[src/rtl/cdm8_73_approx_mult.sv]
// Registered carry-disregard approximate multiplier: the low K product columns
// are OR-reduced, the upper columns are summed exactly with no carry-in.
module cdm8_73_approx_mult #(
    parameter int W = 8,
    parameter int K = 7
) (
    input  logic           clk,
    input  logic           rst,
    input  logic           in_valid,
    input  logic [W-1:0]   A,
    input  logic [W-1:0]   B,
    output logic           out_valid,
    output logic [2*W-1:0] R
);

    localparam int HW = 2*W - K;

    logic [W-1:0][2*W-1:0] row;
    logic [W:0][K-1:0]     lo_acc;
    logic [W:0][HW-1:0]    hi_acc;

    logic           out_valid_d, out_valid_q;
    logic [2*W-1:0] r_d, r_q;

    assign lo_acc[0] = '0;
    assign hi_acc[0] = '0;

    // Each shifted row places pp[i][j] in column i+j. OR-ing the rows' low bits
    // gives the per-column OR; summing their upper slices as numbers gives
    // sum(popcount(col c) << (c-K)) with nothing carried in from below.
    for (genvar i = 0; i < W; i++) begin : g_row
        assign row[i]      = {{W{1'b0}}, ({W{A[i]}} & B)} << i;
        assign lo_acc[i+1] = lo_acc[i] | row[i][K-1:0];
        assign hi_acc[i+1] = hi_acc[i] + row[i][2*W-1:K];
    end

    always_comb begin
        out_valid_d = in_valid;
        r_d         = r_q;
        if (in_valid) begin
            r_d = {hi_acc[W], lo_acc[W]};
        end
    end

    always_ff @(posedge clk) begin
        if (rst) begin
            out_valid_q <= 1'b0;
            r_q         <= '0;
        end else begin
            out_valid_q <= out_valid_d;
            r_q         <= r_d;
        end
    end

    assign out_valid = out_valid_q;
    assign R         = r_q;

endmodule

[config.mk]
export PLATFORM = asap7
export DESIGN_NAME = cdm8_73_approx_mult
export DESIGN_NICKNAME = d
export VERILOG_FILES = /design/src/rtl/cdm8_73_approx_mult.sv
export SDC_FILE = /design/constraint.sdc
export NUM_CORES = 1
export LEC_CHECK = 0
export ABC_AREA = 1
export BUFFER_PORTS_ARGS = -buffer_cell BUFx4_ASAP7_75t_R
export CORE_UTILIZATION = 40
export CORNER = WC
export DETAILED_ROUTE_END_ITERATION = 10
export MAX_ROUTING_LAYER = M5
export SYNTH_ARGS = -nofsm -noshare
export SYNTH_HDL_FRONTEND = slang
export SYNTH_SLANG_ARGS = --single-unit
[constraint.sdc]
# times in ps, capacitances in fF
create_clock -name clk -period 1690 [get_ports clk]
set_clock_uncertainty 20 [all_clocks]
set_input_delay 84.5 -clock clk [delete_from_list [all_inputs] [get_ports clk]]
set_output_delay 84.5 -clock clk [all_outputs]
set_load 10 [all_outputs]
[asap7_excerpts/config.mk]
# From asap7/config.mk (excerpt)
# A value set with ?= is a default, which the design's own settings replace.
export DONT_USE_CELLS          = *x1p*_ASAP7* *xp*_ASAP7*
export DONT_USE_CELLS          += SDF* ICG*
export IO_PLACER_H             ?= M4
export IO_PLACER_V             ?= M5
export MIN_ROUTING_LAYER       ?= M2
export MIN_CLK_ROUTING_LAYER   ?= M4
export MAX_ROUTING_LAYER       ?= M7
[asap7_excerpts/tech.lef]
# From asap7/lef/asap7_tech_1x_201209.lef (excerpt)
LAYER M1
  TYPE ROUTING ;
  DIRECTION VERTICAL ;
  PITCH 0.036 ;
  WIDTH 0.018 ;
END M1
LAYER M2
  TYPE ROUTING ;
  DIRECTION HORIZONTAL ;
  WIDTH 0.018 ;
  PITCH 0.045 0.036 ;
END M2
LAYER M3
  TYPE ROUTING ;
  DIRECTION VERTICAL ;
  PITCH 0.036 ;
  WIDTH 0.018 ;
END M3
LAYER M4
  TYPE ROUTING ;
  DIRECTION HORIZONTAL ;
  PITCH 0.048 ;
  WIDTH 0.024 ;
END M4
LAYER M5
  TYPE ROUTING ;
  DIRECTION VERTICAL ;
  PITCH 0.048 ;
  WIDTH 0.024 ;
END M5
LAYER M6
  TYPE ROUTING ;
  DIRECTION HORIZONTAL ;
  PITCH 0.064 ;
  WIDTH 0.032 ;
END M6
LAYER M7
  TYPE ROUTING ;
  DIRECTION VERTICAL ;
  PITCH 0.064 ;
  WIDTH 0.032 ;
  TYPE ROUTING ;
  DIRECTION VERTICAL ;
END M7
# From asap7/lef/asap7sc7p5t_28_R_1x_220121a.lef (excerpt)
SITE asap7sc7p5t
  CLASS CORE ;
  SIZE 0.054 BY 0.270 ;
END asap7sc7p5t
[asap7_excerpts/setRC.tcl]
# From asap7/setRC.tcl (excerpt)
# kohm/um and fF/um, for estimates until the routed wires are extracted.
set_layer_rc -layer M2 -resistance 4.62311E-02 -capacitance 1.84542E-01
set_layer_rc -layer M3 -resistance 3.63251E-02 -capacitance 1.53955E-01
set_layer_rc -layer M4 -resistance 2.03083E-02 -capacitance 1.89434E-01
set_layer_rc -layer M5 -resistance 1.93005E-02 -capacitance 1.71593E-01
set_layer_rc -layer M6 -resistance 1.18619E-02 -capacitance 1.76146E-01
set_layer_rc -layer M7 -resistance 1.25311E-02 -capacitance 1.47030E-01
set_wire_rc -signal -resistance 3.23151E-02 -capacitance 1.73323E-01
set_wire_rc -clock -resistance 5.13971E-02 -capacitance 1.44549E-01
[asap7_excerpts/cells.lib]
/* An excerpt, not the whole library; the values are those that the flow read. It holds, for a
   selection of cell families, the type with the most instances after synthesis of the first run.
   Some cells of the worst setup path after layout of the first run are included. Delay tables are
   given for some arcs of that path, cut to the rows and columns near its slews and loads. Of an
   arc's conditions, only those that set its delay on the path are kept. Further tables are
   examples, with their first few index points only. All files have the units and conditions of the
   first. Everything else is left out. */
/* asap7/lib/NLDM/asap7sc7p5t_AO_RVT_SS_nldm_211120.lib.gz */
library (asap7sc7p5t_AO_RVT_SS_nldm_211120) {
  delay_model : table_lookup;
  capacitive_load_unit (1,ff);
  leakage_power_unit : "1pW";
  time_unit : "1ps";
  voltage_unit : "1V";
  input_threshold_pct_fall : 50;
  input_threshold_pct_rise : 50;
  nom_temperature : 100;
  nom_voltage : 0.63;
  output_threshold_pct_fall : 50;
  output_threshold_pct_rise : 50;
  slew_lower_threshold_pct_fall : 10;
  slew_lower_threshold_pct_rise : 10;
  slew_upper_threshold_pct_fall : 90;
  slew_upper_threshold_pct_rise : 90;
  operating_conditions (PVT_0P63V_100C) {
    process : 1;
    temperature : 100;
    voltage : 0.63;
  }
  lu_table_template (delay_template_7x7_x1) {
    variable_1 : input_net_transition;
    variable_2 : total_output_net_capacitance;
  }
  cell (AO21x1_ASAP7_75t_R) {
    area : 0.08748;
    pin (Y) {
      direction : output;
      function : "(A1 * A2) + (B)";
      timing () {
        related_pin : "A2";
        timing_sense : positive_unate;
        timing_type : combinational;
        cell_fall (delay_template_7x7_x1) {
          index_1 ("10, 20, 40");
          index_2 ("0.72, 1.44");
          values ( \
            "29.8134, 34.3991", \
            "32.7014, 37.2763", \
            "38.4522, 42.9665" \
          );
        }
      }
    }
    pin (A1) {
      direction : input;
      capacitance : 0.514506;
    }
    pin (A2) {
      direction : input;
      capacitance : 0.528252;
    }
    pin (B) {
      direction : input;
      capacitance : 0.529141;
    }
  }
  cell (AOI21x1_ASAP7_75t_R) {
    area : 0.11664;
    leakage_power () {
      value : 1808.77;
    }
    pin (Y) {
      direction : output;
      function : "(!A1 * !B) + (!A2 * !B)";
    }
    pin (A1) {
      direction : input;
      capacitance : 1.02945;
    }
    pin (A2) {
      direction : input;
      capacitance : 0.885352;
    }
    pin (B) {
      direction : input;
      capacitance : 1.06635;
    }
  }
}
/* asap7/lib/NLDM/asap7sc7p5t_INVBUF_RVT_SS_nldm_220122.lib.gz */
library (asap7sc7p5t_INVBUF_RVT_SS_nldm_211120) {
  lu_table_template (delay_template_7x7_x1) {
    variable_1 : input_net_transition;
    variable_2 : total_output_net_capacitance;
  }
  cell (INVx1_ASAP7_75t_R) {
    area : 0.04374;
    leakage_power () {
      value : 707.158;
    }
    pin (Y) {
      direction : output;
      function : "!A";
      timing () {
        related_pin : "A";
        timing_sense : negative_unate;
        timing_type : combinational;
        cell_fall (delay_template_7x7_x1) {
          index_1 ("20, 40, 80");
          index_2 ("1.44, 2.88, 5.76");
          values ( \
            "17.2632, 24.2587, 38.2193", \
            "23.5335, 31.9242, 45.8725", \
            "32.2549, 44.0278, 61.344" \
          );
        }
      }
    }
    pin (A) {
      direction : input;
      capacitance : 0.578766;
    }
  }
}
/* asap7/lib/NLDM/asap7sc7p5t_OA_RVT_SS_nldm_211120.lib.gz */
library (asap7sc7p5t_OA_RVT_SS_nldm_211120) {
  lu_table_template (delay_template_7x7_x1) {
    variable_1 : input_net_transition;
    variable_2 : total_output_net_capacitance;
  }
  cell (OAI21x1_ASAP7_75t_R) {
    area : 0.11664;
    pin (Y) {
      direction : output;
      function : "(!A1 * !A2) + (!B)";
      timing () {
        related_pin : "B";
        timing_sense : negative_unate;
        timing_type : combinational;
        when : "(!A1 * A2)";
        cell_rise (delay_template_7x7_x1) {
          index_1 ("20, 40");
          index_2 ("1.44, 2.88, 5.76");
          values ( \
            "16.0985, 20.9088, 30.3401", \
            "21.4782, 27.9025, 37.7898" \
          );
        }
      }
    }
    pin (A1) {
      direction : input;
      capacitance : 1.02824;
    }
    pin (A2) {
      direction : input;
      capacitance : 0.874367;
    }
    pin (B) {
      direction : input;
      capacitance : 1.16756;
    }
  }
}
/* asap7/lib/NLDM/asap7sc7p5t_SEQ_RVT_SS_nldm_220123.lib */
library (asap7sc7p5t_SEQ_RVT_SS_nldm_220123) {
  power_lut_template (passive_power_template_7x1) {
    variable_1 : input_transition_time;
  }
  cell (DFFHQNx1_ASAP7_75t_R) {
    area : 0.2916;
    leakage_power () {
      value : 3148.24;
    }
    pin (QN) {
      direction : output;
      function : "IQN";
    }
    pin (CLK) {
      direction : input;
      capacitance : 0.446638;
      internal_power () {
        when : "(!D * !QN)";
        fall_power (passive_power_template_7x1) {
          index_1 ("5, 10");
          values ( \
            "0.451302, 0.449199" \
          );
        }
      }
    }
    pin (D) {
      direction : input;
      capacitance : 0.524726;
    }
    ff (IQN,IQNN) {
      clocked_on : "CLK";
      next_state : "!D";
    }
  }
}
/* asap7/lib/NLDM/asap7sc7p5t_SIMPLE_RVT_SS_nldm_211120.lib.gz */
library (asap7sc7p5t_SIMPLE_RVT_SS_nldm_211120) {
  lu_table_template (delay_template_7x7_x1) {
    variable_1 : input_net_transition;
    variable_2 : total_output_net_capacitance;
  }
  cell (AND2x2_ASAP7_75t_R) {
    area : 0.08748;
    leakage_power () {
      value : 2258.46;
    }
    pin (Y) {
      direction : output;
      function : "(A * B)";
      timing () {
        related_pin : "B";
        timing_sense : positive_unate;
        timing_type : combinational;
        cell_fall (delay_template_7x7_x1) {
          index_1 ("20, 40, 80");
          index_2 ("1.44, 2.88");
          values ( \
            "33.7086, 38.4094", \
            "40.9098, 45.5245", \
            "52.0512, 57.0897" \
          );
        }
      }
    }
    pin (A) {
      direction : input;
      capacitance : 0.447496;
    }
    pin (B) {
      direction : input;
      capacitance : 0.490388;
    }
  }
  cell (FAx1_ASAP7_75t_R) {
    area : 0.20412;
    pin (CON) {
      direction : output;
      function : "(!A * !B) + (!A * !CI) + (!B * !CI)";
    }
    pin (SN) {
      direction : output;
      function : "(A * B * !CI) + (A * !B * CI) + (!A * B * CI) + (!A * !B * !CI)";
      timing () {
        related_pin : "CI";
        timing_sense : non_unate;
        timing_type : combinational;
        cell_rise (delay_template_7x7_x1) {
          index_1 ("80, 160");
          index_2 ("0.72, 1.44");
          values ( \
            "71.8063, 93.5418", \
            "87.7416, 113.104" \
          );
        }
      }
    }
    pin (A) {
      direction : input;
      capacitance : 1.68142;
    }
    pin (B) {
      direction : input;
      capacitance : 1.83977;
    }
    pin (CI) {
      direction : input;
      capacitance : 1.3961;
    }
  }
  cell (NAND2x2_ASAP7_75t_R) {
    area : 0.1458;
    pin (Y) {
      direction : output;
      function : "(!A) + (!B)";
      timing () {
        related_pin : "B";
        timing_sense : negative_unate;
        timing_type : combinational;
        cell_fall (delay_template_7x7_x1) {
          index_1 ("20, 40, 80, 160");
          index_2 ("1.44, 2.88");
          values ( \
            "13.8464, 17.4987", \
            "17.7914, 22.8616", \
            "22.7876, 29.7979", \
            "28.6457, 38.2814" \
          );
        }
      }
    }
    pin (A) {
      direction : input;
      capacitance : 1.79122;
    }
    pin (B) {
      direction : input;
      capacitance : 1.91095;
    }
  }
  cell (XOR2x2_ASAP7_75t_R) {
    area : 0.16038;
    pin (Y) {
      direction : output;
      function : "(A * !B) + (!A * B)";
      timing () {
        related_pin : "A";
        timing_sense : negative_unate;
        timing_type : combinational;
        when : "B";
        cell_fall (delay_template_7x7_x1) {
          index_1 ("5, 10, 20");
          index_2 ("1.44, 2.88");
          values ( \
            "38.7951, 43.399", \
            "40.4093, 44.889", \
            "43.435, 47.949" \
          );
        }
      }
    }
    pin (A) {
      direction : input;
      capacitance : 0.847255;
    }
    pin (B) {
      direction : input;
      capacitance : 0.901156;
    }
  }
}
Word level (Yosys, flattened, before mapping) --
Index checks and enable logic that the tools add are counted. W data, S select, Z words.
Word-level totals: register bits after elaboration 17, input port bits 19, output and inout port bits 17, word-level logic and storage cells 23
Operators by class: add/sub/neg operators 7, bitwise gates (word level) 14
Operator list (number):
- $and A8 B8 Y8 | 8
- $or A7 B7 Y7 | 6
- $add A8 B8 Y9 | 1
- $add A7 B7 Y8 | 1
- $add A6 B6 Y7 | 1
- $add A5 B5 Y6 | 1
- $add A4 B4 Y5 | 1
- $add A3 B3 Y4 | 1
- $add A1 B2 Y3 | 1

Longest topological paths before layout --
Gate-level depths: netlist of the first run.
depth in word-level cells 8, depth in mapped cells 19, depth with buffers taken out 17

Worst setup path after synthesis of the first run --
No wires, ideal clock.
path type input to register, start in B[5], end reg r_q[13] (netlist: R[13]), setup time 30.0 ps, arrival 751.1 ps, required time 1640.0 ps, slack 888.9 ps, stages 18, path buffers 1, cells stage by stage BUFx3 > NAND2x1 > XOR2x2 > XOR2x2 > NAND3x2 > FAx1 > FAx1 > INVx1 > AND2x2 > FAx1 > INVx1 > FAx1 > INVx1 > AO21x1 > OAI21x1 > NAND2x2 > XOR2x1 > AOI21x1
On the way: word-level cells in the longest chain between the ends 7, elaborated cells between the ends (all ways) 12, classes of those cells 6 x add/sub; 6 x bitwise
Ends and longest elaborated chain:
- start: declaration | line 11 | input logic [W-1:0] B,
- $and A8 B8 Y8 | line 32 | assign row[i] = {{W{1'b0}}, ({W{A[i]}} & B)} << i;
- $add A3 B3 Y4 | line 34 | assign hi_acc[i+1] = hi_acc[i] + row[i][2*W-1:K];
- $add A4 B4 Y5 | line 34
- $add A5 B5 Y6 | line 34
- $add A6 B6 Y7 | line 34
- $add A7 B7 Y8 | line 34
- $add A8 B8 Y9 * | line 34
- end signal: assignment | line 51 | r_q <= r_d;
- end: declaration | line 23 | logic [2*W-1:0] r_d, r_q;
Mark *: on every way between the ends. The rest lies on a longest branch, timed or not. A chain may end at the register's enable or synchronous reset.

Worst setup path in the final report of the first run --
start in B[6], end reg r_q[13] (netlist: R[13])
On the way: word-level cells in the longest chain between the ends 8, elaborated cells between the ends (all ways) 14, classes of those cells 7 x add/sub; 7 x bitwise
Ends and longest elaborated chain (line):
- $and A8 B8 Y8 | 32
- $add A1 B2 Y3 | 34
- $add A3 B3 Y4 | 34
- $add A4 B4 Y5 | 34
- $add A5 B5 Y6 | 34
- $add A6 B6 Y7 | 34
- $add A7 B7 Y8 | 34
- $add A8 B8 Y9 * | 34
Marked as above.

The excerpt's cells in the synthesized netlist of the first run --
Instances and area:
- INVx1 | number 56, area 2.449 um^2
- AND2x2 | number 28, area 2.449 um^2
- DFFHQNx1 | number 17, area 4.957 um^2
- AOI21x1 | number 17, area 1.983 um^2
- AO21x1 | number 16, area 1.400 um^2
- XOR2x2 | number 15, area 2.406 um^2
- FAx1 | number 14, area 2.858 um^2
- OAI21x1 | number 9, area 1.050 um^2
- NAND2x2 | number 7, area 1.021 um^2
- types not in the excerpt (25) | number 98, area 10.891 um^2
- all cells | number 277, area 31.464 um^2

Slew, load and delay along the final worst setup path of the first run --
With extracted wires. A load is pins plus wire; the timer also models wire resistance, so a delay can differ from the table's value at that load.
Launch: path type input to register, input arrival 84.5 ps
Arcs:
- BUFx4 | timing arc A to Y, transitions fall to fall, input wire delay 0.0 ps, slew at the input 0.1 ps, fanout 11, load capacitance 10.28 fF, arc delay 49.9 ps
- AND2x2 | timing arc B to Y, transitions fall to fall, input wire delay 0.8 ps, slew at the input 41.4 ps, fanout 3, load capacitance 2.20 fF, arc delay 43.7 ps
- XOR2x2 | timing arc A to Y, transitions fall to rise, input wire delay 0.2 ps, slew at the input 19.5 ps, fanout 1, load capacitance 0.88 fF, arc delay 50.0 ps
- XOR2x2 | timing arc A to Y, transitions rise to fall, input wire delay 0.1 ps, slew at the input 15.8 ps, fanout 1, load capacitance 0.61 fF, arc delay 39.6 ps
- INVx1 | timing arc A to Y, transitions fall to rise, input wire delay 0.0 ps, slew at the input 14.4 ps, fanout 3, load capacitance 3.31 fF, arc delay 29.9 ps
- FAx1 | timing arc CI to SN, transitions rise to fall, input wire delay 0.3 ps, slew at the input 52.7 ps, fanout 1, load capacitance 1.66 fF, arc delay 98.4 ps
- FAx1 | timing arc CI to SN, transitions fall to rise, input wire delay 0.2 ps, slew at the input 85.2 ps, fanout 1, load capacitance 0.61 fF, arc delay 69.6 ps
- INVx1 | timing arc A to Y, transitions rise to fall, input wire delay 0.0 ps, slew at the input 64.4 ps, fanout 2, load capacitance 1.88 fF, arc delay 32.0 ps
- AND2x2 | timing arc A to Y, transitions fall to fall, input wire delay 0.1 ps, slew at the input 35.0 ps, fanout 1, load capacitance 1.70 fF, arc delay 41.3 ps
- FAx1 | timing arc A to CON, transitions fall to rise, input wire delay 0.0 ps, slew at the input 16.9 ps, fanout 1, load capacitance 0.62 fF, arc delay 31.5 ps
- INVx1 | timing arc A to Y, transitions rise to fall, input wire delay 0.0 ps, slew at the input 53.8 ps, fanout 2, load capacitance 2.07 fF, arc delay 30.7 ps
- FAx1 | timing arc CI to CON, transitions fall to rise, input wire delay 0.1 ps, slew at the input 34.0 ps, fanout 1, load capacitance 0.62 fF, arc delay 35.0 ps
- INVx1 | timing arc A to Y, transitions rise to fall, input wire delay 0.0 ps, slew at the input 55.0 ps, fanout 2, load capacitance 1.59 fF, arc delay 27.7 ps
- AO21x1 | timing arc A2 to Y, transitions fall to fall, input wire delay 0.1 ps, slew at the input 29.5 ps, fanout 1, load capacitance 1.22 fF, arc delay 38.5 ps
- OAI21x1 | timing arc B to Y, transitions fall to rise, input wire delay 0.1 ps, slew at the input 20.6 ps, fanout 2, load capacitance 2.90 fF, arc delay 21.1 ps
- NAND2x2 | timing arc B to Y, transitions rise to fall, input wire delay 0.2 ps, slew at the input 63.4 ps, fanout 1, load capacitance 1.41 fF, arc delay 20.6 ps
- XOR2x1 | timing arc A to Y, transitions fall to fall, input wire delay 0.1 ps, slew at the input 22.7 ps, fanout 1, load capacitance 0.94 fF, arc delay 40.0 ps
- AOI21x1 | timing arc A2 to Y, transitions fall to rise, input wire delay 0.1 ps, slew at the input 26.4 ps, fanout 1, load capacitance 0.58 fF, arc delay 19.1 ps
At the end point: arrival 805.6 ps, required time 1713.1 ps, slack 907.5 ps

==> impl_metrics.xml, run 1 <==
<?xml version="1.0" encoding="UTF-8"?>
<metrics>
  <group name="run_status">
    <metric name="outcome" unit="">complete, no violations</metric>
  </group>
  <group name="final_layout">
    <metric name="drive_above_1_share" unit="%">40.3</metric>
    <metric name="number_of_antenna_cells_inserted" unit="">0</metric>
    <metric name="area_growth_syn_to_layout" unit="%">13.2</metric>
    <metric name="finish.net_count" unit="">334</metric>
  </group>
  <group name="drt">
    <metric name="firstDrtPassIters" unit="">3</metric>
    <metric name="final_routed_drc_violation_total" unit="">0</metric>
    <metric name="m2_routed_wirelength_after_detailed_routing" unit="um">246</metric>
    <metric name="via_per_inst" unit="">6.02</metric>
    <metric name="detailroute.via_count" unit="">2192</metric>
    <metric name="mean_routed_wirelength_per_cell" unit="um">1.52</metric>
    <metric name="m4_wirelength" unit="um">26</metric>
    <metric name="m3WireLength" unit="um">263</metric>
    <metric name="wirelength" unit="um">552</metric>
    <metric name="detailedRoute.firstIterationViolations" unit="">45</metric>
    <metric name="ant_nets" unit="">0</metric>
  </group>
  <group name="cts">
    <metric name="cts_buffers" unit="">3</metric>
    <metric name="cts_setup_buffers" unit="">0</metric>
    <metric name="cts.clk_slew.worst_paths" unit="ps">46</metric>
    <metric name="cts_resized" unit="">0</metric>
    <metric name="clock-root-buffer" unit="">BUFx2_ASAP7_75t_R</metric>
    <metric name="worst_skew_pair.late_latency" unit="ps">64</metric>
    <metric name="clockBufferDepth" unit="">2</metric>
    <metric name="tritoncts_num_sinks" unit="">17</metric>
    <metric name="cts_tree" unit="">done</metric>
    <metric name="htree_num_levels" unit="">1</metric>
    <metric name="postCtsHoldBufs" unit="">0</metric>
  </group>
  <group name="power">
    <metric name="finalPower" unit="uW">52.1</metric>
    <metric name="total_leakage_power" unit="nW">390</metric>
    <metric name="powerDensity" unit="mW/mm^2">1460</metric>
    <metric name="peakVddDrop" unit="mV">0.598</metric>
  </group>
  <group name="sta">
    <metric name="setup_violating_endpoint_count_in_the_final_report" unit="">0</metric>
    <metric name="layout_min_cycle_time" unit="ps">782</metric>
    <metric name="slew-limit-headroom" unit="%">39.4</metric>
    <metric name="final_max_slew_viol_count" unit="">0</metric>
    <metric name="slew_at_the_pin_with_the_worst_max_slew_slack" unit="ps">194</metric>
    <metric name="timing.setup.tns" unit="ps">0</metric>
    <metric name="hold_viol" unit="">0</metric>
    <metric name="rsz0062_at_grt" unit="">no</metric>
    <metric name="clock.fmax" unit="GHz">1.28</metric>
    <metric name="layout_worst_path_cycle_share" unit="%">46.3</metric>
  </group>
  <group name="floorplanning">
    <metric name="floorplan.die_area" unit="um^2">118</metric>
    <metric name="io_pins" unit="">36</metric>
    <metric name="effective_utilization_at_floorplan" unit="%">41.4</metric>
    <metric name="row_count" unit="">32</metric>
    <metric name="die_y" unit="um">10.9</metric>
    <metric name="core_region_area" unit="um^2">76.0</metric>
    <metric name="die_w" unit="um">10.9</metric>
  </group>
  <group name="flow_run">
    <metric name="number_of_max_cap_violations" unit="">0</metric>
  </group>
  <group name="logic_synthesis">
    <metric name="synthesis.instances" unit="">277</metric>
    <metric name="mappedNetlistNets" unit="">310</metric>
    <metric name="top_reg_cell_synth" unit="">DFFHQNx1_ASAP7_75t_R</metric>
    <metric name="post_synth_instance_area" unit="um^2">31.5</metric>
    <metric name="yosys_warnings" unit="">1</metric>
    <metric name="synthArstFlopShare" unit="%">0</metric>
    <metric name="synth.lib_cells_used.distinct" unit="">34</metric>
    <metric name="yosys_register_bits" unit="">17</metric>
    <metric name="synth-seq-area-share" unit="%">15.8</metric>
    <metric name="mean_syn_cell_area" unit="um^2">0.114</metric>
  </group>
  <group name="worst_setup_path">
    <metric name="criticalPathCategory" unit="">in2reg</metric>
    <metric name="worstPathArrival" unit="ps">806</metric>
    <metric name="cp-end-kind" unit="">register</metric>
    <metric name="critical_path_depth" unit="">18</metric>
    <metric name="crit_buf_inv" unit="">5</metric>
    <metric name="timing.critical_path.max_delay_family" unit="">adder cells</metric>
    <metric name="crit_path_top_delay_cell" unit="">FAx1_ASAP7_75t_R</metric>
    <metric name="crit_path_cell_trace" unit="">BUFx4, AND2x2, XOR2x2, XOR2x2, INVx1, FAx1, FAx1, INVx1, AND2x2, FAx1, INVx1, FAx1, INVx1, AO21x1, OAI21x1, NAND2x2, XOR2x1, AOI21x1</metric>
    <metric name="timing.critical_path.slowest_cell_delay" unit="ps">98</metric>
    <metric name="worst_setup_path_start_kind" unit="">input port</metric>
    <metric name="crit_fanout" unit="">11</metric>
    <metric name="worst_ep_required" unit="ps">1713</metric>
    <metric name="r2r.worst_path.cells" unit="">3</metric>
  </group>
  <group name="placed_design">
    <metric name="place.port_buffers" unit="">35</metric>
    <metric name="detailedPlacementHpwl" unit="um">465</metric>
    <metric name="place.gp.congestion" unit="">0.554</metric>
  </group>
  <group name="min_path">
    <metric name="timing.hold.worst_path_depth" unit="">2</metric>
    <metric name="hold_path.class" unit="">in2reg</metric>
  </group>
  <group name="global_routing">
    <metric name="globalRoute.totalOverflow" unit="">0</metric>
    <metric name="track_usage" unit="%">7.76</metric>
    <metric name="largest_net_degree_at_the_start_of_global_routing" unit="">19</metric>
    <metric name="grt_first_pass_wirelength" unit="um">957</metric>
    <metric name="first_global_vias" unit="">2065</metric>
  </group>
</metrics>
==> path summary, 6_finish.rpt <==
| path | from | slack [ps] | to |
|---|---|---|---|
| setup / recovery | B[6] | 908 | R[13] |
| hold / removal | rst | 30 | out_valid |
| hold reg to reg | R[10] | 79 | R[10] |
| setup reg to reg | R[1] | 1486 | R[1] |
==> cell usage in the layout, fill, tap and decap left out, types with 2 or more instances in the layout <==
cell type | synthesis | layout
AO21x1_ASAP7_75t_R | 16 | 16
BUFx4_ASAP7_75t_R | 0 | 35
AOI21x1_ASAP7_75t_R | 17 | 17
OA21x2_ASAP7_75t_R | 17 | 17
NAND2x1_ASAP7_75t_R | 14 | 14
BUFx2_ASAP7_75t_R | 9 | 4
NOR2x2_ASAP7_75t_R | 2 | 2
NOR2x1_ASAP7_75t_R | 9 | 9
DFFHQNx1_ASAP7_75t_R | 17 | 17
XOR2x1_ASAP7_75t_R | 4 | 4
OA211x2_ASAP7_75t_R | 2 | 2
NAND2x2_ASAP7_75t_R | 7 | 7
XOR2x2_ASAP7_75t_R | 15 | 15
OAI21x1_ASAP7_75t_R | 9 | 9
AND2x4_ASAP7_75t_R | 3 | 3
INVx1_ASAP7_75t_R | 56 | 56
AO32x1_ASAP7_75t_R | 3 | 3
AO221x1_ASAP7_75t_R | 5 | 5
AO22x1_ASAP7_75t_R | 6 | 6
AND2x2_ASAP7_75t_R | 28 | 28
FAx1_ASAP7_75t_R | 14 | 14
MAJx2_ASAP7_75t_R | 3 | 3
AND3x1_ASAP7_75t_R | 6 | 6
==> flip-flops by register name, summed over array words and instances, names as in the netlist <==
register,flops
out_valid,1
R,16
==> synthesized netlist by cell type (all sizes together), types with 2 or more instances <==
library cell,instances,area [um^2]
INV,57,2.51
AND2,31,2.89
NAND2,21,2.25
XOR2,19,3.11
AO21,17,1.50
AOI21,17,1.98
DFFHQN,17,4.96
OA21,17,1.74
BUF,16,1.59
FA,14,2.86
NOR2,11,1.08
OAI21,9,1.05
AND3,7,0.627
AO22,6,0.787
AO221,5,0.729
AO32,3,0.350
MAJ,3,0.394
NAND3,2,0.452
OA211,2,0.233
==> cell families after synthesis <==
group                    synth area share [%]
flip-flops                               15.8
AO/OA/AOI/OAI                            27.1
adder cells (fa/ha/maj)                  10.3
XOR/XNOR                                 10.4
AND/OR/NAND/NOR                          23.4
buffers and inverters                    13.0
==> cell type report <==
| type | instances | area [um^2] |
|---|---|---|
| Clock buffer | 4 | 0.292 |
| Fill cell | 440 | 40.4 |
| Inverter | 57 | 2.51 |
| Multi-Input combinational cell | 187 | 22.4 |
| Sequential cell | 17 | 4.96 |
| Tap cell | 64 | 1.87 |
| Timing Repair Buffer | 35 | 3.57 |
==> power breakdown <==
part	switching (mW)	internal [mW]
Clock	0.00287	0.00188
Combinational	0.0202	0.0150
Sequential	0.000457	0.0112
==> metal layers <==
layer	vias up	share of wire, %	global-route usage, %
M1	884	-	-
M2	1212	45	15.3
M3	77	48	11.3
M4	19	4.7	0.836
M5	0	2.7	1.60
M6	0	0	-
M7	-	0	-
==> through the flow <==
step	hold slack (ps)	instance area, um^2	cells	utilization, %	setup slack [ps]
after floorplan	62.4	31.5	277	-	889
after global placement	78.3	35.3	360	46.4	834
after detailed placement	78.8	35.3	360	46.4	827
after CTS	29.5	35.6	364	46.8	901
after global routing	30.9	35.6	364	46.8	866
final	30.1	35.6	364	46.8	908
Power figures use the tool's default switching activity.
==> inputs of run 2 (changes only) <==
clock period = 750 ps   (was 1690 ps; I/O delays follow)
==> run 2 against run 1 <==
Effect of this change:
- setup slack lost 860 ps
- largest power group unchanged
- final area grew 8.0%
- sequential cell count did not move
- cell count up 9.1%
- worst hold slack got worse by 28 ps
- die area unchanged
- non-clock buffer count up 33
- clock power increased to 4.4 times the previous value
- core utilization rose by 3.8 points
- critical path type unchanged
- register-to-register slack got worse by 950 ps
==> impl_metrics.xml, run 2 (synthesis gave the netlist of run 1 again) <==
<?xml version="1.0" encoding="UTF-8"?>
<metrics>
  <group name="run_status">
    <metric name="outcome" unit="">complete, no violations</metric>
  </group>
  <group name="final_layout">
    <metric name="largest_reg_flops" unit="">16</metric>
    <metric name="final_common_cell" unit="">INVx1_ASAP7_75t_R</metric>
    <metric name="layout_common_cells" unit="">55 x INVx1_ASAP7_75t_R, 35 x BUFx2_ASAP7_75t_R, 35 x BUFx4_ASAP7_75t_R, 28 x AND2x2_ASAP7_75t_R</metric>
    <metric name="area_growth_syn_to_layout" unit="%">22.2</metric>
    <metric name="number_of_antenna_cells_inserted" unit="">0</metric>
    <metric name="utilization" unit="%">50.6</metric>
    <metric name="finish.net_count" unit="">367</metric>
    <metric name="drive_above_1_share" unit="%">46.8</metric>
    <metric name="filler_cell_count" unit="">433</metric>
  </group>
  <group name="floorplanning">
    <metric name="core_region_area" unit="um^2">76.0</metric>
    <metric name="row_count" unit="">32</metric>
    <metric name="die_w" unit="um">10.9</metric>
    <metric name="floorplan.die_area" unit="um^2">118</metric>
    <metric name="io_pins" unit="">36</metric>
    <metric name="effective_utilization_at_floorplan" unit="%">41.4</metric>
    <metric name="die_y" unit="um">10.9</metric>
  </group>
  <group name="placed_design">
    <metric name="place.gp.congestion" unit="">0.550</metric>
    <metric name="place.port_buffers" unit="">35</metric>
    <metric name="detailedPlacementHpwl" unit="um">472</metric>
  </group>
  <group name="sta">
    <metric name="clock.fmax" unit="GHz">1.43</metric>
    <metric name="setup_violating_endpoint_count_in_the_final_report" unit="">0</metric>
    <metric name="hold_slack" unit="ps">1.84</metric>
    <metric name="layout_worst_path_cycle_share" unit="%">93.0</metric>
    <metric name="slew_at_the_pin_with_the_worst_max_slew_slack" unit="ps">201</metric>
    <metric name="hold_viol" unit="">0</metric>
    <metric name="rsz0062_at_grt" unit="">no</metric>
    <metric name="final_max_slew_viol_count" unit="">0</metric>
    <metric name="slew-limit-headroom" unit="%">37.1</metric>
    <metric name="layout_min_cycle_time" unit="ps">698</metric>
  </group>
  <group name="drt">
    <metric name="via_per_inst" unit="">5.71</metric>
    <metric name="mean_routed_wirelength_per_cell" unit="um">1.35</metric>
    <metric name="m2_routed_wirelength_after_detailed_routing" unit="um">238</metric>
    <metric name="firstDrtPassIters" unit="">4</metric>
    <metric name="m3WireLength" unit="um">256</metric>
    <metric name="detailroute.via_count" unit="">2266</metric>
    <metric name="wirelength" unit="um">536</metric>
    <metric name="ant_nets" unit="">0</metric>
    <metric name="detailedRoute.firstIterationViolations" unit="">81</metric>
    <metric name="final_routed_drc_violation_total" unit="">0</metric>
    <metric name="m4_wirelength" unit="um">26</metric>
  </group>
  <group name="global_routing">
    <metric name="first_global_vias" unit="">2215</metric>
    <metric name="largest_net_degree_at_the_start_of_global_routing" unit="">19</metric>
    <metric name="grt_first_pass_wirelength" unit="um">957</metric>
    <metric name="globalRoute.totalOverflow" unit="">0</metric>
    <metric name="track_usage" unit="%">7.65</metric>
  </group>
  <group name="power">
    <metric name="powerDensity" unit="mW/mm^2">3440</metric>
    <metric name="total_leakage_power" unit="nW">436</metric>
    <metric name="peakVddDrop" unit="mV">1.47</metric>
  </group>
  <group name="worst_setup_path">
    <metric name="cp-end-kind" unit="">register</metric>
    <metric name="worst_setup_path_start_kind" unit="">input port</metric>
    <metric name="crit_fanout" unit="">3</metric>
    <metric name="criticalPathCategory" unit="">in2reg</metric>
    <metric name="worst_ep_required" unit="ps">775</metric>
    <metric name="worstPathArrival" unit="ps">723</metric>
  </group>
  <group name="cts">
    <metric name="worst_skew_pair.late_latency" unit="ps">68</metric>
    <metric name="clock-root-buffer" unit="">BUFx2_ASAP7_75t_R</metric>
    <metric name="cts_tree" unit="">done</metric>
    <metric name="cts_setup_buffers" unit="">0</metric>
    <metric name="cts_buffers" unit="">3</metric>
    <metric name="htree_num_levels" unit="">1</metric>
    <metric name="tritoncts_num_sinks" unit="">17</metric>
    <metric name="cts.clk_slew.worst_paths" unit="ps">52</metric>
    <metric name="clockBufferDepth" unit="">2</metric>
  </group>
  <group name="flow_run">
    <metric name="number_of_max_cap_violations" unit="">0</metric>
  </group>
  <group name="min_path">
    <metric name="hold_path.class" unit="">in2reg</metric>
  </group>
</metrics>
[run 2: path summary, 6_finish.rpt]
path / depth (start not counted) / slack (ps) / to / from
worst max-delay path: 18 / 52 / R[13] / A[1]
worst min register to register: 2 / 77 / R[10] / R[10]
worst max register to register: 3 / 540 / R[1] / R[1]
worst min-delay path: 3 / 2 / out_valid / rst
[run 2: what timing repair did]
item / 4_1_cts / 5_1_grt
hold buffers: 3 / 0
hold endpoints to repair: 7 / 0
resized for setup: 0 / 0
[run 2: layout make-up]
cell class	count	area [um^2]	share of cell area, %
clock buffers	4	0.656	1.71
repair buffers	68	5.99	15.6
flip-flops and latches	17	4.96	12.9
multi-input cells	187	22.5	58.4
inverters	57	2.52	6.56
well taps	64	1.87	4.85
[run 2: per-stage QoR]
stage / instance area [um^2] / power, mW / std cells / setup TNS, ps / setup WS (ps)
finish: 38.5 / 0.132 / 397 / 0 / 52.4
detailed placement: 37.6 / 0.113 / 390 / -70.6 / -32.0
CTS: 38.5 / 0.133 / 397 / 0 / 44.8
global route: 38.5 / 0.138 / 397 / 0 / 19.6
global placement: 37.6 / 0.112 / 390 / -39.1 / -23.5
floorplan: 31.8 / 0.0973 / 277 / 0 / 1.97
[run 2: critical path, stage by stage]
cell and delay (ps):
BUFx4_ASAP7_75t_R 37, NAND2x1_ASAP7_75t_R 25, XOR2x2_ASAP7_75t_R 44, XOR2x2_ASAP7_75t_R 48
NAND3x2_ASAP7_75t_R 31, FAx1_ASAP7_75t_R 104, FAx1_ASAP7_75t_R 70, INVx1_ASAP7_75t_R 26
AND2x2_ASAP7_75t_R 36, FAx1_ASAP7_75t_R 29, INVx1_ASAP7_75t_R 32, FAx1_ASAP7_75t_R 37
INVx1_ASAP7_75t_R 24, AO21x1_ASAP7_75t_R 39, OAI21x1_ASAP7_75t_R 21, NAND2x2_ASAP7_75t_R 20
XOR2x1_ASAP7_75t_R 39, AOI21x1_ASAP7_75t_R 19
[run 2: metal layers]
layer | vias to the layer above | track usage, % | part of all wire, %
M1 | 950 | - | -
M2 | 1219 | 14.3 | 44
M5 | 0 | 1.84 | 2.8
M6 | 0 | - | 0
M3 | 80 | 11.7 | 48
M7 | - | - | 0
M4 | 17 | 0.736 | 4.9
[run 2: power by group]
part	leakage, nW	total, mW	internal [mW]	switching (mW)
combinational	375	0.0851	0.0382	0.0465
clock	12.7	0.0209	0.0137	0.00720
sequential	48.3	0.0263	0.0253	0.00101
total	436	0.132	0.0771	0.0548
==> inputs of run 3 (changes only) <==
ABC_AREA = 0   (was 1)
==> run 3 against run 2 <==
Effect of this change:
- the run now ends with setup timing unresolved
- synthesized area up 1.6%
- fmax decreased by 17%
- register-to-register slack better by 10 ps
- sequential power increased by 3%
- critical path depth unchanged
- cell count rose by 4.5%
- via count up 8.7%
- critical endpoint unchanged
- largest cell class unchanged
- highest routed layer unchanged
==> impl_metrics.xml, run 3 <==
<?xml version="1.0" encoding="UTF-8"?>
<metrics>
  <group name="final_layout">
    <metric name="largest_reg_flops" unit="">16</metric>
    <metric name="drive_above_1_share" unit="%">58.7</metric>
    <metric name="area_of_combinational_cells_with_multiple_inputs" unit="um^2">23.7</metric>
    <metric name="filler_cell_count" unit="">449</metric>
    <metric name="area_growth_syn_to_layout" unit="%">29.9</metric>
    <metric name="final_common_cell" unit="">BUFx2_ASAP7_75t_R</metric>
    <metric name="finish.net_count" unit="">385</metric>
    <metric name="layout_common_cells" unit="">48 x BUFx2_ASAP7_75t_R, 43 x INVx1_ASAP7_75t_R, 32 x AND2x2_ASAP7_75t_R, 30 x BUFx4_ASAP7_75t_R</metric>
    <metric name="regArea" unit="um^2">4.96</metric>
    <metric name="number_of_antenna_cells_inserted" unit="">0</metric>
  </group>
  <group name="worst_setup_path">
    <metric name="timing.critical_path.slowest_cell_delay" unit="ps">101</metric>
    <metric name="cp-end-kind" unit="">register</metric>
    <metric name="crit_path_frequent_cell" unit="">FAx1_ASAP7_75t_R</metric>
    <metric name="r2r.worst_path.cells" unit="">3</metric>
    <metric name="criticalPathCategory" unit="">in2reg</metric>
    <metric name="worst_setup_path_start_kind" unit="">input port</metric>
    <metric name="crit_path_top_delay_cell" unit="">FAx1_ASAP7_75t_R</metric>
    <metric name="worst_ep_required" unit="ps">773</metric>
    <metric name="crit_fanout" unit="">4</metric>
    <metric name="worstPathArrival" unit="ps">863</metric>
    <metric name="crit_path_cell_trace" unit="">BUFx4, AND2x4, XNOR2x2, XNOR2x2, FAx1, FAx1, OR3x1, INVx1, FAx1, INVx1, FAx1, MAJx2, OR3x1, AO21x1, OA211x2, AND3x1, OR3x1, AOI21x1</metric>
  </group>
  <group name="floorplanning">
    <metric name="row_count" unit="">32</metric>
    <metric name="die_y" unit="um">10.9</metric>
    <metric name="effective_utilization_at_floorplan" unit="%">41.5</metric>
    <metric name="floorplan.die_area" unit="um^2">120</metric>
    <metric name="io_pins" unit="">36</metric>
    <metric name="core_region_area" unit="um^2">77.0</metric>
    <metric name="die_w" unit="um">10.9</metric>
  </group>
  <group name="global_routing">
    <metric name="grt_first_pass_wirelength" unit="um">1000</metric>
    <metric name="track_usage" unit="%">7.96</metric>
    <metric name="globalRoute.totalOverflow" unit="">0</metric>
    <metric name="largest_net_degree_at_the_start_of_global_routing" unit="">20</metric>
    <metric name="first_global_vias" unit="">2285</metric>
  </group>
  <group name="logic_synthesis">
    <metric name="synthesis.instances" unit="">277</metric>
    <metric name="top_reg_cell_synth" unit="">DFFHQNx1_ASAP7_75t_R</metric>
    <metric name="synth.lib_cells_used.distinct" unit="">30</metric>
    <metric name="synthArstFlopShare" unit="%">0</metric>
    <metric name="post_synth_instance_area" unit="um^2">32.0</metric>
    <metric name="mappedNetlistNets" unit="">310</metric>
    <metric name="synth_top_cell_area_share" unit="%">15.5</metric>
    <metric name="synth_most_common_cell" unit="">INVx1_ASAP7_75t_R</metric>
    <metric name="synth-seq-area-share" unit="%">15.5</metric>
    <metric name="synth_common_cells" unit="">43 x INVx1_ASAP7_75t_R, 34 x AND2x2_ASAP7_75t_R, 23 x BUFx2_ASAP7_75t_R</metric>
    <metric name="yosys_warnings" unit="">1</metric>
    <metric name="yosys_register_bits" unit="">17</metric>
    <metric name="cell_types_with_the_largest_area_share_after_synthesis" unit="">DFFHQNx1_ASAP7_75t_R 16%, AND2x2_ASAP7_75t_R 9.3%, FAx1_ASAP7_75t_R 8.9%</metric>
    <metric name="mean_syn_cell_area" unit="um^2">0.115</metric>
    <metric name="synth_top_area_cell" unit="">DFFHQNx1_ASAP7_75t_R</metric>
  </group>
  <group name="drt">
    <metric name="via_per_inst" unit="">5.93</metric>
    <metric name="m3WireLength" unit="um">307</metric>
    <metric name="ant_nets" unit="">0</metric>
    <metric name="m4_wirelength" unit="um">38</metric>
    <metric name="detailedRoute.firstIterationViolations" unit="">63</metric>
    <metric name="highest_metal_layer_with_signal_wires" unit="">M5</metric>
    <metric name="mean_routed_wirelength_per_cell" unit="um">1.43</metric>
    <metric name="detailroute.via_count" unit="">2463</metric>
    <metric name="wirelength" unit="um">594</metric>
    <metric name="firstDrtPassIters" unit="">4</metric>
    <metric name="final_routed_drc_violation_total" unit="">0</metric>
    <metric name="m2_routed_wirelength_after_detailed_routing" unit="um">234</metric>
  </group>
  <group name="cts">
    <metric name="cts_tree" unit="">done</metric>
    <metric name="tritoncts_num_sinks" unit="">17</metric>
    <metric name="clockBufferDepth" unit="">2</metric>
    <metric name="htree_num_levels" unit="">1</metric>
    <metric name="worst_skew_pair.late_latency" unit="ps">66</metric>
    <metric name="cts_buffers" unit="">3</metric>
    <metric name="cts.clk_slew.worst_paths" unit="ps">46</metric>
    <metric name="clock-root-buffer" unit="">BUFx2_ASAP7_75t_R</metric>
  </group>
  <group name="power">
    <metric name="sequentialPowerShare" unit="%">19.9</metric>
    <metric name="p_sw" unit="uW">54.2</metric>
    <metric name="power.share.switching" unit="%">39.9</metric>
    <metric name="power.combinational.fraction" unit="%">69.6</metric>
    <metric name="internal_power" unit="uW">81.2</metric>
    <metric name="clkPwrFrac" unit="%">10.6</metric>
    <metric name="peakVddDrop" unit="mV">1.07</metric>
    <metric name="powerDensity" unit="mW/mm^2">3270</metric>
    <metric name="total_leakage_power" unit="nW">496</metric>
  </group>
  <group name="sta">
    <metric name="layout_worst_path_cycle_share" unit="%">112</metric>
    <metric name="clock.fmax" unit="GHz">1.19</metric>
    <metric name="timing.setup.tns" unit="ps">-135</metric>
    <metric name="rsz0062_at_grt" unit="">yes</metric>
    <metric name="hold_slack" unit="ps">15.3</metric>
    <metric name="layout_min_cycle_time" unit="ps">840</metric>
    <metric name="slew-limit-headroom" unit="%">43.7</metric>
    <metric name="setup_violating_endpoint_count_in_the_final_report" unit="">4</metric>
    <metric name="final_max_slew_viol_count" unit="">0</metric>
    <metric name="slew_at_the_pin_with_the_worst_max_slew_slack" unit="ps">180</metric>
    <metric name="setup_slack" unit="ps">-90.2</metric>
    <metric name="hold_viol" unit="">0</metric>
  </group>
  <group name="run_status">
    <metric name="violations" unit="">setup timing</metric>
    <metric name="outcome" unit="">complete, but fails checks</metric>
  </group>
  <group name="placed_design">
    <metric name="place.port_buffers" unit="">35</metric>
    <metric name="dpl_worst_slack" unit="ps">-184</metric>
    <metric name="detailedPlacementHpwl" unit="um">511</metric>
    <metric name="place.gp.congestion" unit="">0.571</metric>
  </group>
  <group name="flow_run">
    <metric name="number_of_max_cap_violations" unit="">0</metric>
  </group>
  <group name="min_path">
    <metric name="timing.hold.worst_path_depth" unit="">4</metric>
    <metric name="hold_path.class" unit="">in2reg</metric>
  </group>
</metrics>
[run 3: cell count changes after synthesis, sizes merged, moves of 7 or more]
| cell | delta |
|---|---|
| OA211 | +11 |
| AOI21 | -13 |
| XNOR2 | +17 |
| OR3 | +8 |
| MAJ | +8 |
| BUF | +7 |
| OAI21 | -7 |
| AO21 | -10 |
| XOR2 | -12 |
| INV | -14 |
[run 3: cell type report]
cell class / instances / share of cell area [%]
flip-flops and latches: 17 / 11.9
well taps: 64 / 4.50
inverters: 43 / 4.53
repair buffers: 93 / 20.8
clock buffers: 4 / 1.02
multi-input cells: 194 / 57.2
[run 3: kinds of logic after synthesis]
group                      Yosys count  synth area share, %
DFF                                 17                 15.5
and+or+nand+nor                     88                 25.3
xor gates and xnor gates            25                 12.6
buffers and inverters               66                 11.1
AOI/OAI and AO/OA                   56                 22.0
adders and majority gates           25                 13.5
[run 3: worst paths after layout]
path / startpoint / to / slack (ps)
max: A[3] / R[13] / -90
min: rst / R[13] / 15
max reg2reg: R[15] / R[15] / 550
min reg2reg: R[13] / R[13] / 84
[run 3: critical path, delay by kind of cell]
family | cells | cell delay [ps]
XOR/XNOR | 2 | 100
buffers and inverters | 3 | 87
AND/OR/NAND/NOR | 5 | 207
AO/OA/AOI/OAI | 3 | 105
adder cells (fa/ha/maj) | 5 | 325
[run 3: metal layers]
layer | vias up | track usage (%)
M1 | 1018 | -
M2 | 1340 | 13.3
M3 | 90 | 13.3
M4 | 15 | 1.23
M5 | 0 | 1.55
M6 | 0 | -
M7 | - | -
[run 3: power groups by stage]
stage	clock network, mW	logic, mW	registers (mW)
final	0.0144	0.0946	0.0270
after global routing	0.0151	0.0988	0.0272
after CTS	0.0145	0.0945	0.0270
after detailed placement	0	0.0921	0.0279
after global placement	0	0.0917	0.0279
after floorplan	0	0.0718	0.0278
[run 3: through the flow]
stage          total power, mW  utilization (%)  area (um^2)  cells
4_1_cts                  0.136             53.8         41.4    414
5_1_grt                  0.141             53.9         41.5    415
6_report                 0.136             53.9         41.5    415
3_5_place_dp             0.120             51.9         39.9    406
2_1_floorplan           0.0996                -         32.1    277
3_3_place_gp             0.120             51.9         39.9    406
[run 3: repair_timing]
action / CTS / global route
pin swaps: 19 / 17
gates resized for setup: 17 / 0
setup buffers: 2 / 2
hold buffers: 2 / 0
endpoints found under the setup margin: 4 / 5
hold endpoints to repair: 1 / 0
